File: src/rtl/traffic_pkg.sv
// Shared encodings for the traffic intersection controller: FSM states,
// operating modes and lamp codes.
package traffic_pkg;

  typedef enum logic [2:0] {
    NS_GREEN  = 3'd0,
    NS_YELLOW = 3'd1,
    ALL_RED_A = 3'd2,
    EW_GREEN  = 3'd3,
    EW_YELLOW = 3'd4,
    ALL_RED_B = 3'd5
  } state_e;

  typedef enum logic [1:0] {
    MODE_NORMAL    = 2'b00,
    MODE_BLINK     = 2'b01,
    MODE_HOLD      = 2'b10,
    MODE_BLINK_ALT = 2'b11
  } mode_e;

  localparam int unsigned LAMP_W = 3;

  // Lamp codes are {R,Y,G}.
  localparam logic [LAMP_W-1:0] RED    = 3'b100;
  localparam logic [LAMP_W-1:0] YELLOW = 3'b010;
  localparam logic [LAMP_W-1:0] GREEN  = 3'b001;
  localparam logic [LAMP_W-1:0] OFF    = 3'b000;

  function automatic logic is_blink(mode_e m);
    return (m == MODE_BLINK) || (m == MODE_BLINK_ALT);
  endfunction

endpackage

File: src/rtl/tl_blink_gen.sv
// Blink phase generator: toggles o_phase every HALF_CYC cycles; i_restart
// holds the counter and phase at zero.
module tl_blink_gen #(
  parameter int unsigned CNT_W    = 32,
  parameter int unsigned HALF_CYC = 50000000
) (
  input  logic clk,
  input  logic rst,
  input  logic i_restart,
  output logic o_phase
);

  localparam logic [CNT_W-1:0] HALF_LAST = CNT_W'(HALF_CYC - 1);

  logic [CNT_W-1:0] r_cnt;
  logic             r_phase;

  always_ff @(posedge clk or posedge rst) begin
    if (rst) begin
      r_cnt   <= '0;
      r_phase <= 1'b0;
    end else if (i_restart) begin
      r_cnt   <= '0;
      r_phase <= 1'b0;
    end else if (r_cnt == HALF_LAST) begin
      r_cnt   <= '0;
      r_phase <= ~r_phase;
    end else begin
      r_cnt   <= r_cnt + CNT_W'(1);
    end
  end

  assign o_phase = r_phase;

endmodule

File: src/rtl/traffic_intersection_ctrl.sv
// Two-direction intersection controller with pedestrian service, blink mode
// and all-red hold; lamps decode combinationally from registered state.
module traffic_intersection_ctrl
  import traffic_pkg::*;
#(
  parameter int unsigned CNT_W          = 32,
  parameter int unsigned GREEN_CYC      = 800000000,
  parameter int unsigned YELLOW_CYC     = 200000000,
  parameter int unsigned ALLRED_CYC     = 100000000,
  parameter int unsigned PED_CYC        = 500000000,
  parameter int unsigned MIN_GREEN_CYC  = 300000000,
  parameter int unsigned BLINK_HALF_CYC = 50000000
) (
  input  logic              clk,
  input  logic              rst,
  input  logic [1:0]        mode,
  input  logic              ped_req,
  output logic [LAMP_W-1:0] ns_light,
  output logic [LAMP_W-1:0] ew_light,
  output logic              ped_walk,
  output logic              mode_light
);

  localparam logic [CNT_W-1:0] GREEN_LAST  = CNT_W'(GREEN_CYC - 1);
  localparam logic [CNT_W-1:0] YELLOW_LAST = CNT_W'(YELLOW_CYC - 1);
  localparam logic [CNT_W-1:0] ALLRED_LAST = CNT_W'(ALLRED_CYC - 1);
  localparam logic [CNT_W-1:0] PED_LAST    = CNT_W'(PED_CYC - 1);
  localparam logic [CNT_W-1:0] MINGRN_LAST = CNT_W'(MIN_GREEN_CYC - 1);

  mode_e            r_mode;
  state_e           r_state;
  logic [CNT_W-1:0] r_cnt;
  logic             r_ped_pending;
  logic             r_ped_walk;

  mode_e            w_mode_in;
  state_e           w_state_nxt;
  logic [CNT_W-1:0] w_cnt_nxt;
  logic             w_pend_nxt;
  logic             w_walk_nxt;
  logic             w_green_done;
  logic [CNT_W-1:0] w_red_last;
  logic             w_blink_phase;

  assign w_mode_in    = mode_e'(mode);
  assign w_green_done = (r_cnt == GREEN_LAST) || (r_ped_pending && (r_cnt >= MINGRN_LAST));
  assign w_red_last   = r_ped_walk ? PED_LAST : ALLRED_LAST;

  tl_blink_gen #(
    .CNT_W    (CNT_W),
    .HALF_CYC (BLINK_HALF_CYC)
  ) u_blink (
    .clk       (clk),
    .rst       (rst),
    .i_restart (!is_blink(r_mode)),
    .o_phase   (w_blink_phase)
  );

  always_ff @(posedge clk or posedge rst) begin
    if (rst) begin
      r_mode        <= MODE_NORMAL;
      r_state       <= ALL_RED_B;
      r_cnt         <= '0;
      r_ped_pending <= 1'b0;
      r_ped_walk    <= 1'b0;
    end else begin
      r_mode        <= w_mode_in;
      r_state       <= w_state_nxt;
      r_cnt         <= w_cnt_nxt;
      r_ped_pending <= w_pend_nxt;
      r_ped_walk    <= w_walk_nxt;
    end
  end

  // Next state; re-entry into normal mode always restarts at the B clearance.
  always_comb begin
    w_state_nxt = r_state;
    w_cnt_nxt   = r_cnt;
    w_pend_nxt  = r_ped_pending;
    w_walk_nxt  = r_ped_walk;
    if ((w_mode_in == MODE_NORMAL) && (r_mode != MODE_NORMAL)) begin
      w_state_nxt = ALL_RED_B;
      w_cnt_nxt   = '0;
      w_pend_nxt  = 1'b0;
      w_walk_nxt  = 1'b0;
    end else if (r_mode != MODE_NORMAL) begin
      w_pend_nxt = 1'b0;
      w_walk_nxt = 1'b0;
      if (r_mode == MODE_HOLD) w_cnt_nxt = '0;
    end else begin
      if (ped_req && !r_ped_walk) w_pend_nxt = 1'b1;
      w_cnt_nxt = r_cnt + CNT_W'(1);
      case (r_state)
        NS_GREEN: if (w_green_done) begin
          w_state_nxt = NS_YELLOW;
          w_cnt_nxt   = '0;
        end
        EW_GREEN: if (w_green_done) begin
          w_state_nxt = EW_YELLOW;
          w_cnt_nxt   = '0;
        end
        // Entering clearance consumes any pending request as a walk phase.
        NS_YELLOW: if (r_cnt == YELLOW_LAST) begin
          w_state_nxt = ALL_RED_A;
          w_cnt_nxt   = '0;
          w_walk_nxt  = r_ped_pending;
          w_pend_nxt  = 1'b0;
        end
        EW_YELLOW: if (r_cnt == YELLOW_LAST) begin
          w_state_nxt = ALL_RED_B;
          w_cnt_nxt   = '0;
          w_walk_nxt  = r_ped_pending;
          w_pend_nxt  = 1'b0;
        end
        ALL_RED_A: if (r_cnt == w_red_last) begin
          w_state_nxt = EW_GREEN;
          w_cnt_nxt   = '0;
          w_walk_nxt  = 1'b0;
        end
        ALL_RED_B: if (r_cnt == w_red_last) begin
          w_state_nxt = NS_GREEN;
          w_cnt_nxt   = '0;
          w_walk_nxt  = 1'b0;
        end
        default: begin
          w_state_nxt = ALL_RED_B;
          w_cnt_nxt   = '0;
          w_walk_nxt  = 1'b0;
        end
      endcase
    end
    if (r_state > ALL_RED_B) begin
      w_state_nxt = ALL_RED_B;
      w_cnt_nxt   = '0;
    end
  end

  // Lamp decode from registered mode, state and blink phase.
  always_comb begin
    ns_light = RED;
    ew_light = RED;
    if (r_mode == MODE_NORMAL) begin
      case (r_state)
        NS_GREEN:  ns_light = GREEN;
        NS_YELLOW: ns_light = YELLOW;
        EW_GREEN:  ew_light = GREEN;
        EW_YELLOW: ew_light = YELLOW;
        default: begin
          ns_light = RED;
          ew_light = RED;
        end
      endcase
    end else if (r_mode != MODE_HOLD) begin
      ns_light = w_blink_phase ? OFF : YELLOW;
      ew_light = w_blink_phase ? OFF : YELLOW;
    end
  end

  assign ped_walk   = r_ped_walk && (r_mode == MODE_NORMAL);
  assign mode_light = (r_mode == MODE_NORMAL);

endmodule

File: config.mk
export PLATFORM = ihp-sg13g2
export DESIGN_NAME = traffic_intersection_ctrl
export DESIGN_NICKNAME = d
export VERILOG_FILES = /design/src/rtl/traffic_pkg.sv /design/src/rtl/tl_blink_gen.sv /design/src/rtl/traffic_intersection_ctrl.sv
export SDC_FILE = /design/constraint.sdc
export NUM_CORES = 1
export LEC_CHECK = 0
export BUFFER_PORTS_ARGS = -buffer_cell sg13g2_buf_2
export CORE_UTILIZATION = 55
export CTS_BUF_LIST = sg13g2_buf_2 sg13g2_buf_4 sg13g2_buf_8
export CTS_CLUSTER_SIZE = 4
export DETAILED_ROUTE_END_ITERATION = 6
export PLACE_DENSITY = 0.77
export SKIP_LAST_GASP = 1
export SLEW_MARGIN = 10
export SYNTH_ARGS = -nofsm -noshare
export SYNTH_HDL_FRONTEND = slang
export SYNTH_HIERARCHICAL = 1
export SYNTH_SLANG_ARGS = --single-unit
File: constraint.sdc
create_clock -name clk -period 1.5 [get_ports clk]
set_input_delay 0.075 -clock clk [delete_from_list [all_inputs] [get_ports clk]]
set_output_delay 0.075 -clock clk [all_outputs]
set_load 0.03 [all_outputs]
==> results by group, run 1 <==
Detailed routing
  – Detailed Route WL: 17,600 µm
  – Routed len/inst: 25.0 µm
  – Drt via density: 6.87
  – Count of vias placed by the detailed router: 4,838
  – DRT Pass-1 Iters: 5
  – Routed Antenna Nets: 0
  – Detailed router's first-iteration violation count: 472
  – Remaining DRCs: 0

GRT
  – Sum of overflow across all layers after global routing: 0
  – Global-route wire length before repair: 28,500 µm
  – Vias in the first global route: 4,637
  – Maximum number of pins on one net before global-route repair: 17
  – Number of antenna violations at the first check in global routing: 0
  – Total GRT Usage: 0.0941

Floorplanning
  – Total number of tap cells: 0
  – Die height: 159 µm
  – Site Rows: 32
  – Die X-Extent: 159 µm
  – Initial cell density of the core: 0.565
  – Number of I/O pins: 13
  – Area of the core: 14,900 µm²
  – Die area: 25,100 µm²

Setup path
  – Worst-path maximum fanout: 5
  – Kind of cell with the highest combined delay on the critical path: simple AND/OR/NAND/NOR gates
  – Critical path startpoint category: flip-flop
  – WP buf/inv: 3
  – Delay contributed by the slowest stage of the critical path: 0.25 ns
  – Cell with the biggest individual delay on the critical path: nor4_2
  – Nature of the critical path endpoint: flip-flop
  – Cell with the most instances on the worst path: buf_2
  – Start-to-end type of the worst setup path: flip-flop to flip-flop
  – Endpoint arrival time on the critical path: 1.87 ns
  – Critical Path RT: 1.72 ns
  – Cells along the critical path: and4_2 -> nand3_1 -> nor4_2 -> buf_2 -> nor3_2 -> buf_2 -> a21oi_2 -> buf_8 -> o21ai_1 -> a21o_1

CTS
  – Master cell of the clock root buffer: buf_4
  – Number of buffers on the longest clock path: 2
  – Worst skew pair latency: 0.34 ns
  – CTS sink cnt: 72
  – Level count of the clock H-tree: 4
  – Clock tree from TritonCTS: done
  – Clk pin slew, worst setup/hold paths: 0.04 ns
  – Number of CTS-inserted buffers: 17

Layout
  – Number of antenna repair diodes: 0
  – Fraction of final layout cells with drive strength greater than 1: 0.138
  – Net count reported at finish: 703
  – Area overhead of the layout relative to synthesis: 20.0%

Timing
  – Hold violation total from the final report: 0
  – Max Freq: 608 MHz
  – Worst Max-Slew Pin Slew: 0.325 ns
  – Pins over their fanout limit: 1
  – Clock tree skew after final layout: 0.00702 ns
  – RSZ-0062 raised after global routing: yes
  – Max Transition Viols Final: 0
  – Max-Slew Margin vs Limit: 0.870
  – Final-report setup violation count: 33
  – Post-route clock period utilization: 1.10
  – Worst path setup slack after routing: -0.145 ns
  – Min Tclk post-route: 1.64 ns

Yosys
  – Per-instance average area after synthesis: 15.2 µm²
  – Synth area leaders: dfrbpq_1 (42%), o21ai_1 (5.1%), a21o_1 (4.7%)
  – Instance count of the mapped netlist: 552
  – Most frequent cell after synthesis: dfrbpq_1
  – Biggest area consumer among synthesized cells: dfrbpq_1
  – Synth Flop Type: dfrbpq_1
  – Most numerous cell types in the synthesized netlist: dfrbpq_1 (72), nand2_1 (49), o21ai_1 (47), nor2_1 (38), a21o_1 (31)
  – Register bit total from synthesis: 72
  – Synth cell types: 33
  – Net count after synthesis: 557
  – Synth warnings: 4
  – Proportion of netlist area held by the largest area contributor: 0.420
  – Post-synthesis instance area: 8390 µm²
  – Share of the yosys chip area belonging to registers: 0.420

Placed design
  – Post-detail-place hpwl: 12,900 µm
  – Buffers added on ports: 12
  – Routability congestion estimate from global placement: 0.549
  – Worst setup slack before clock tree synthesis: -0.116 ns

Power and ir drop
  – P_int: 3500 µW
  – Comb power frac: 0.043
  – Clock network fraction of total power: 0.329
  – Switching pwr: 670 µW
  – Peak supply drop: 9300 µV
  – Flop pwr share: 0.628
  – Power per cell area: 414 nW/µm²
  – Fraction of power spent switching nets: 0.161
  – Leakage power: 0.356 µW
  – Overall Power: 4170 µW

Outcome
  – Failing checks: fanout limit, setup timing
  – Run status: finished, violations left

Worst hold path
  – Path category of the worst min-delay check: primary input to flip-flop

Job
  – Max Cap Violations: 0
## what timing repair did
| item | in CTS | in global routing |
|---|---|---|
| endpoints found under the hold margin | 6 | 0 |
| gates resized for setup | 22 | 29 |
| pin swaps | 17 | 23 |
| setup endpoints to repair | 34 | 38 |
| setup buffers | 8 | 9 |
| hold buffers | 4 | 0 |
## worst reg2reg max path: cells and delay by family (launching register included)
family	cells	stage delay, ns
AND/OR/NAND/NOR	4	0.66
buffers and inverters	3	0.36
AO/OA/AOI/OAI	3	0.33
flip-flops	1	0.19
## power groups by stage
stage,clock (µW),sequential (µW),combinational (µW)
after detailed placement,0,2650,146
after CTS,1400,2620,165
after global placement,0,2640,140
after global routing,1480,2620,198
final,1370,2620,181
after floorplan,0,2650,86.7
## kinds of logic after synthesis
kind of cell	count (synthesis)	share of synthesized area
xor gates and xnor gates	17	0.0294
AOI/OAI and AO/OA	112	0.143
and+or+nand+nor	286	0.334
buffers and inverters	57	0.0558
muxes	8	0.0173
DFF	72	0.420
## cells in the final DEF (no fill, tap or decap), types with 12 or more instances in the layout
| master | Yosys | layout |
|---|---|---|
| nand2_1 | 49 | 48 |
| a221oi_1 | 12 | 12 |
| or3_1 | 13 | 13 |
| nor2_1 | 38 | 35 |
| buf_8 | 3 | 24 |
| nor3_1 | 29 | 25 |
| dfrbpq_1 | 72 | 67 |
| nor4_1 | 26 | 22 |
| buf_2 | 5 | 35 |
| buf_1 | 12 | 104 |
| o21ai_1 | 47 | 47 |
| and2_1 | 19 | 19 |
| inv_1 | 30 | 38 |
| a21oi_1 | 19 | 16 |
| nand3_1 | 26 | 26 |
| a21o_1 | 31 | 31 |
| nand4_1 | 29 | 29 |
## path summary, 6_finish.rpt
check / startpoint / end / slack [ns] / cells after the start
min in group asynchronous: rst / r_mode[1] / 0.38 / 3
max in group asynchronous: rst / r_cnt[14] / 0.61 / 5
worst max-delay path: r_cnt[1] / r_cnt[13] / -0.14 / 10
worst min-delay path: mode[1] / r_mode[1] / 0.22 / 2
worst min register to register: r_ped_pending / r_ped_pending / 0.33 / 2
worst max register to register: r_cnt[1] / r_cnt[13] / -0.14 / 10
## sequential cells by signal (all words and copies together), names as in the netlist
name             count
u_blink/r_cnt       32
r_ped_walk           1
r_state              3
u_blink/o_phase      1
r_cnt               32
r_ped_pending        1
r_mode               2
## area by class of cell
class / count / area, µm²
Timing Repair Buffer: 154 / 1430
Fill cell: 721 / 4790
Multi-Input combinational cell: 423 / 4510
Sequential cell: 72 / 3540
Clock inverter: 8 / 43.5
Inverter: 30 / 163
Clock buffer: 17 / 392
## metrics by stage
| step | hold slack [ns] | std cells | utilization | area, µm² | TNS, ns |
|---|---|---|---|---|---|
| after CTS | 0.192 | 696 | 0.662 | 9840 | -0.647 |
| final | 0.218 | 704 | 0.678 | 10100 | -3.58 |
| after floorplan | 0.107 | 552 | - | 8390 | 0 |
| after global routing | 0.176 | 704 | 0.678 | 10100 | -5.49 |
| after detailed placement | 0.173 | 659 | 0.615 | 9140 | -1.89 |
| after global placement | 0.172 | 659 | 0.615 | 9140 | -0.390 |
## layer usage
layer / routed length, µm / track usage / part of all wire / vias up
Metal4: 1590 / 0.00285 / 0.090 / 6
Metal1: - / - / - / 2366
Metal3: 6660 / 0.130 / 0.38 / 279
Metal2: 9310 / 0.260 / 0.53 / 2187
Metal5: 50 / 0 / 0.0028 / -
No activity file was read; power rests on OpenSTA's default activity.
==> run 2: changes to the inputs <==
Settings changed: PLACE_DENSITY 0.77 to 0.74.
Clock period 1.5 ns to 1.9 ns, I/O delays scaled along.
==> run 2 against run 1 <==
Effect of this change:
- the flow finishes with violations (fanout limit)
- via count decreased by 8.5%
- sequential power down 21%
- final cell count shrank 13%
- clock skew is 0.0033 ns lower
- die area stayed put
- critical endpoint is now r_cnt[6]
- sequential cell count unchanged
- power shrank 22%
- global-route usage is 0.78 points lower
==> results by group, run 2 (synthesis results as in run 1) <==
Outcome
  – Run status: finished, violations left
  – Failing checks: fanout limit

Worst hold path
  – Path category of the worst min-delay check: primary input to asynchronous set/reset pin

Detailed routing
  – Remaining DRCs: 0 (unchanged)
  – DRT Pass-1 Iters: 5 (unchanged)
  – Drt via density: 7.20 (+4.8%)
  – Length of routed Metal3 wiring: 6080 µm (-8.8%)
  – Length of routed wiring on Metal2: 8340 µm (-10%)
  – Detailed router's first-iteration violation count: 523 (+11%)
  – Count of vias placed by the detailed router: 4,428 (-8.5%)
  – Routed Antenna Nets: 0 (unchanged)
  – Detailed Route WL: 15,500 µm (-12%)
  – Amount of wire on Metal4 after detailed routing: 1060 µm (-33%)
  – Routed len/inst: 25.3 µm (+0.97%)

Timing
  – Min Tclk post-route: 1.78 ns (+0.133 ns)
  – RSZ-0062 raised after global routing: yes
  – Hold violation total from the final report: 0 (unchanged)
  – Clock tree skew after final layout: 0.00368 ns (-0.00334 ns)
  – Pins over their fanout limit: 1 (unchanged)
  – Max Transition Viols Final: 0 (unchanged)
  – Fin Hold WS: 0.0501 ns (-0.168 ns)
  – Post-route clock period utilization: 0.936 (-0.161)
  – Worst Max-Slew Pin Slew: 0.489 ns (+0.164 ns)
  – Final-report setup violation count: 0 (-100%)
  – Max Freq: 562 MHz (-7.5%)
  – Max-Slew Margin vs Limit: 0.805 (-0.0653)

GRT
  – Maximum number of pins on one net before global-route repair: 17 (unchanged)
  – Vias in the first global route: 4,258 (-8.2%)
  – Global-route wire length before repair: 26,300 µm (-7.7%)
  – Number of antenna violations at the first check in global routing: 0 (unchanged)
  – Total GRT Usage: 0.0863 (-0.00782)
  – Sum of overflow across all layers after global routing: 0 (unchanged)

Floorplanning
  – Total number of tap cells: 0 (unchanged)
  – Die X-Extent: 159 µm (unchanged)
  – Initial cell density of the core: 0.565 (unchanged)
  – Die height: 159 µm (unchanged)
  – Site Rows: 32 (unchanged)
  – Die area: 25,100 µm² (unchanged)
  – Area of the core: 14,900 µm² (unchanged)
  – Number of I/O pins: 13 (unchanged)

Power and ir drop
  – Power per cell area: 358 nW/µm² (-13%)
  – Peak supply drop: 7600 µV (-18%)
  – Leakage power: 0.405 µW (+14%)

Setup path
  – Reg2reg path depth: 9 (-1)
  – Worst-path maximum fanout: 8 (+3)
  – Nature of the critical path endpoint: flip-flop
  – Start-to-end type of the worst setup path: flip-flop to flip-flop
  – Worst flop-to-flop path startpoint: r_cnt[0]
  – Worst Setup SP: r_cnt[0]
  – Setup slack, reg-to-reg: 0.12 ns (+0.27 ns)
  – Capture instance of the worst register-to-register path: r_cnt[6]
  – Critical Path RT: 2.12 ns (+0.40 ns)
  – Endpoint arrival time on the critical path: 2.00 ns (+0.13 ns)
  – Critical path startpoint category: flip-flop

Placed design
  – Post-detail-place hpwl: 11,600 µm (-9.8%)
  – Routability congestion estimate from global placement: 0.557 (+1.5%)
  – Buffers added on ports: 12 (unchanged)

Layout
  – Number of fillers in the final layout: 769 (+6.7%)
  – Fraction of final layout cells with drive strength greater than 1: 0.0764 (-0.0614)
  – Regs by FF count: r_cnt: 32 flops, u_blink/r_cnt: 32 flops, r_state: 3 flops
  – Number of antenna repair diodes: 0 (unchanged)
  – Top library cells by usage in the layout, fill and taps aside: dfrbpq_1 (72), buf_1 (48), nand2_1 (47), o21ai_1 (47), nor2_1 (38)
  – Core utilization of the finished layout: 0.611 (-0.0670)
  – Area of combinational cells with multiple inputs: 4410 µm² (-2.1%)
  – Area overhead of the layout relative to synthesis: 8.15%
  – Commonest non-fill, non-tap cell in the layout: dfrbpq_1
  – Net count reported at finish: 614 (-13%)
  – Sequential cell area: 3530 µm² (-0.26%)

Job
  – Max Cap Violations: 0 (unchanged)

CTS
  – CTS sink cnt: 72 (unchanged)
  – Worst skew pair latency: 0.34 ns (about the same)
  – Clk pin slew, worst setup/hold paths: 0.03 ns (about the same)
  – Number of CTS-inserted buffers: 17 (unchanged)
  – Clock tree from TritonCTS: done
  – Master cell of the clock root buffer: buf_4
  – Number of buffers on the longest clock path: 2 (unchanged)
  – Level count of the clock H-tree: 4 (unchanged)
## run 2: changes by cell type in the layout (fill, tap and decap cells not counted), moves of 5 or more
cell / delta
dfrbpq_2: -5
buf_2: -22
dfrbpq_1: +5
buf_8: -7
buf_1: -56
## run 2: layout make-up
class / instances / share of cell area
multi-input cells: 423 / 0.486
flip-flops and latches: 72 / 0.389
repair buffers: 65 / 0.0594
clock buffers: 17 / 0.0432
inverters: 30 / 0.0182
clock inverters: 8 / 0.00480
## run 2: report_power, final
group	internal [µW]	total, µW	switching [µW]
logic	33.9	110	76.3
registers	2060	2070	8.69
clock network	647	1070	426
total	2740	3250	511
## run 2: stage by stage
step | area, µm² | cells | setup slack, ns | power, µW | setup TNS [ns]
after floorplan | 8390 | 552 | 0.414 | 2160 | 0
after detailed placement | 8570 | 587 | 0.116 | 2200 | 0
after CTS | 9060 | 615 | 0.0554 | 3280 | 0
after global placement | 8570 | 587 | 0.207 | 2190 | 0
after global routing | 9080 | 615 | -0.00164 | 3360 | -0.00164
final | 9080 | 615 | 0.122 | 3250 | 0
## run 2: worst max path at each step
stage                        endpoint  slack (ns)
after floorplan            r_state[0]        0.41
after global placement       r_cnt[6]        0.21
after detailed placement     r_cnt[6]        0.12
after CTS                 ns_light[1]        0.06
after global routing      ns_light[1]      -0.002
final                        r_cnt[6]        0.12
## run 2: worst max-delay path, cell delays in order (launching register included)
cell      delay, ns
dfrbpq_1       0.24
and4_2         0.24
nand2_2        0.10
a221oi_1       0.20
o21ai_1        0.19
a22oi_1        0.19
buf_8          0.13
buf_1          0.16
o21ai_1        0.10
a21o_1         0.12
## run 2: layer usage
layer,track usage,share of wire,vias to the layer above
Metal5,0,0.0037,-
Metal4,0.00374,0.068,9
Metal1,-,-,2191
Metal3,0.121,0.39,229
Metal2,0.236,0.54,1999
## run 2: timing repair
item	CTS	global route
resized for setup	1	4
setup buffers	0	0
endpoints found under the hold margin	3	0
hold buffers	3	0
setup endpoints to repair	1	11
==> run 3: changes to the inputs <==
Settings changed: CELL_PAD_IN_SITES_DETAIL_PLACEMENT from default to 1, CELL_PAD_IN_SITES_GLOBAL_PLACEMENT from default to 1, PLACE_DENSITY 0.74 to default, PLACE_DENSITY_LB_ADDON from default to 0.1.
==> run 3 against run 2 <==
Effect of this change:
- the run still ends with fanout limit unresolved
- design area is 1.0% higher
- critical path depth unchanged
- clock skew is 0.012 ns higher
- maximum frequency increased by 1.1%
- clock power is essentially flat
- hold slack worse by 0.024 ns
- critical endpoint is now r_state[2]
- largest power group unchanged
- highest routed layer is now Metal4
==> results by group, run 3 (synthesis results as in run 1) <==
Setup path
  – Cell with the biggest individual delay on the critical path: dfrbpq_1
  – Total number of cells along the worst setup path: 9 (unchanged)
  – Setup slack, reg-to-reg: 0.14 ns (+0.02 ns)
  – Start-to-end type of the worst setup path: flip-flop to flip-flop
  – Worst flop-to-flop path startpoint: r_cnt[0]
  – Critical path startpoint category: flip-flop
  – Nature of the critical path endpoint: flip-flop
  – Critical Path RT: 2.13 ns (about the same)
  – Worst Setup SP: r_cnt[0]
  – CP Capture Point: r_state[2]
  – Endpoint arrival time on the critical path: 1.99 ns (about the same)
  – WP buf/inv: 2 (unchanged)
  – Worst-path maximum fanout: 7 (-1)
  – Cells along the critical path: and4_2 -> nand2_1 -> a221oi_1 -> o21ai_1 -> a221oi_1 -> buf_2 -> buf_1 -> nand2_1 -> mux2_1
  – Reg2reg path depth: 9 (unchanged)
  – Kind of cell with the highest combined delay on the critical path: compound AO/OA/AOI/OAI gates
  – Capture instance of the worst register-to-register path: r_state[2]
  – Delay contributed by the slowest stage of the critical path: 0.24 ns (about the same)

CTS
  – Clk pin slew, worst setup/hold paths: 0.04 ns (about the same)
  – Worst skew pair latency: 0.34 ns (about the same)
  – Level count of the clock H-tree: 4 (unchanged)
  – Clock tree from TritonCTS: done
  – Master cell of the clock root buffer: buf_4
  – CTS sink cnt: 72 (unchanged)
  – Number of CTS-inserted buffers: 17 (unchanged)
  – Number of buffers on the longest clock path: 2 (unchanged)

Floorplanning
  – Die height: 159 µm (unchanged)
  – Site Rows: 32 (unchanged)
  – Initial cell density of the core: 0.565 (unchanged)
  – Number of I/O pins: 13 (unchanged)
  – Die area: 25,100 µm² (unchanged)
  – Area of the core: 14,900 µm² (unchanged)
  – Total number of tap cells: 0 (unchanged)
  – Die X-Extent: 159 µm (unchanged)

Placed design
  – DP Area: 8660 µm² (+0.95%)
  – Routability congestion estimate from global placement: 0.472 (-15%)
  – Post-detail-place hpwl: 13,600 µm (+17%)
  – Worst setup slack before clock tree synthesis: 0.0569 ns (-0.0591 ns)
  – Buffers added on ports: 12 (unchanged)

Detailed routing
  – DRT Pass-1 Iters: 5 (unchanged)
  – Count of vias placed by the detailed router: 4,499 (+1.6%)
  – Remaining DRCs: 0 (unchanged)
  – Drt via density: 7.18 (-0.34%)
  – Detailed Route WL: 17,600 µm (+13%)
  – Routed Antenna Nets: 0 (unchanged)
  – Detailed router's first-iteration violation count: 396 (-24%)
  – Routed len/inst: 28.1 µm (+11%)

Timing
  – Max-Slew Margin vs Limit: 0.826 (+0.0210)
  – Hold violation total from the final report: 0 (unchanged)
  – Min Tclk post-route: 1.76 ns (-0.0198 ns)
  – Clock tree skew after final layout: 0.0152 ns (+0.0116 ns)
  – Max Freq: 569 MHz (+1.1%)
  – Final-report setup violation count: 0 (unchanged)
  – Final-layout setup total negative slack: 0 ns (unchanged)
  – Max Transition Viols Final: 0 (unchanged)
  – Pins over their fanout limit: 1 (unchanged)
  – RSZ-0062 raised after global routing: no
  – Fin Hold WS: 0.0265 ns (-0.0236 ns)
  – Worst path setup slack after routing: 0.142 ns (+0.0198 ns)
  – Worst Max-Slew Pin Slew: 0.436 ns (-0.0527 ns)
  – Post-route clock period utilization: 0.925 (-0.0104)

Worst hold path
  – Path category of the worst min-delay check: primary input to asynchronous set/reset pin

GRT
  – Maximum number of pins on one net before global-route repair: 17 (unchanged)
  – Vias in the first global route: 4,471 (+5.0%)
  – Global-route wire length before repair: 29,000 µm (+11%)
  – Total GRT Usage: 0.0971 (+0.0108)
  – Number of antenna violations at the first check in global routing: 0 (unchanged)
  – Sum of overflow across all layers after global routing: 0 (unchanged)

Layout
  – Commonest non-fill, non-tap cell in the layout: dfrbpq_1
  – Top library cells by usage in the layout, fill and taps aside: dfrbpq_1 (72), buf_1 (54), nand2_1 (49), o21ai_1 (47)
  – Number of antenna repair diodes: 0 (unchanged)
  – Net count reported at finish: 626 (+2.0%)
  – Area overhead of the layout relative to synthesis: 9.28%
  – Regs by FF count: r_cnt: 32 flops, u_blink/r_cnt: 32 flops, r_state: 3 flops
  – Finished Cell Area: 9170 µm² (+1.0%)
  – Fraction of final layout cells with drive strength greater than 1: 0.0797 (+0.00332)

Outcome
  – Run status: finished, violations left
  – Failing checks: fanout limit

Job
  – Max Cap Violations: 0 (unchanged)

Power and ir drop
  – Power per cell area: 356 nW/µm² (-0.68%)
  – Peak supply drop: 4000 µV (-47%)
  – Leakage power: 0.327 µW (-19%)
  – Overall Power: 3260 µW (+0.36%)
run 3: metrics by stage:
stage	cells	utilization
after floorplan	552	-
after global placement	597	0.582
after detailed placement	597	0.582
after CTS	625	0.615
after global routing	627	0.617
final	627	0.617
run 3: repair_timing:
| action | 4_1_cts | 5_1_grt |
|---|---|---|
| endpoints found under the hold margin | 3 | 0 |
| gates resized for setup | 0 | 1 |
| setup buffers | 0 | 2 |
| hold buffers | 3 | 0 |
| endpoints found under the setup margin | 0 | 18 |
run 3: worst min path at each step:
stage | startpoint | end | depth (start not counted)
finish | rst | r_cnt[0] | 2
global route | rst | r_cnt[0] | 2
CTS | rst | r_cnt[1] | 2
detailed placement | mode[1] | r_mode[1] | 1
global placement | mode[1] | r_mode[1] | 1
floorplan | mode[0] | r_mode[0] | 0
run 3: area by class of cell:
cell class,instances,area [µm²]
Sequential cell,72,3530
Inverter,30,163
Clock buffer,17,392
Fill cell,1003,5690
Multi-Input combinational cell,423,4400
Timing Repair Buffer,77,642
Clock inverter,8,43.5
run 3: where the power goes:
part	total [µW]	switching (µW)	internal, µW
clock network	1080	433	647
logic	115	80.1	34.7
registers	2070	8.89	2060
total	3260	522	2740
run 3: layer usage:
layer,share of wire,GRT usage,up-vias,routed length (µm)
Metal1,-,-,2211,-
Metal2,0.57,0.281,2126,10100
Metal3,0.37,0.126,162,6590
Metal4,0.050,0.000713,0,885
Metal5,0,0,-,0
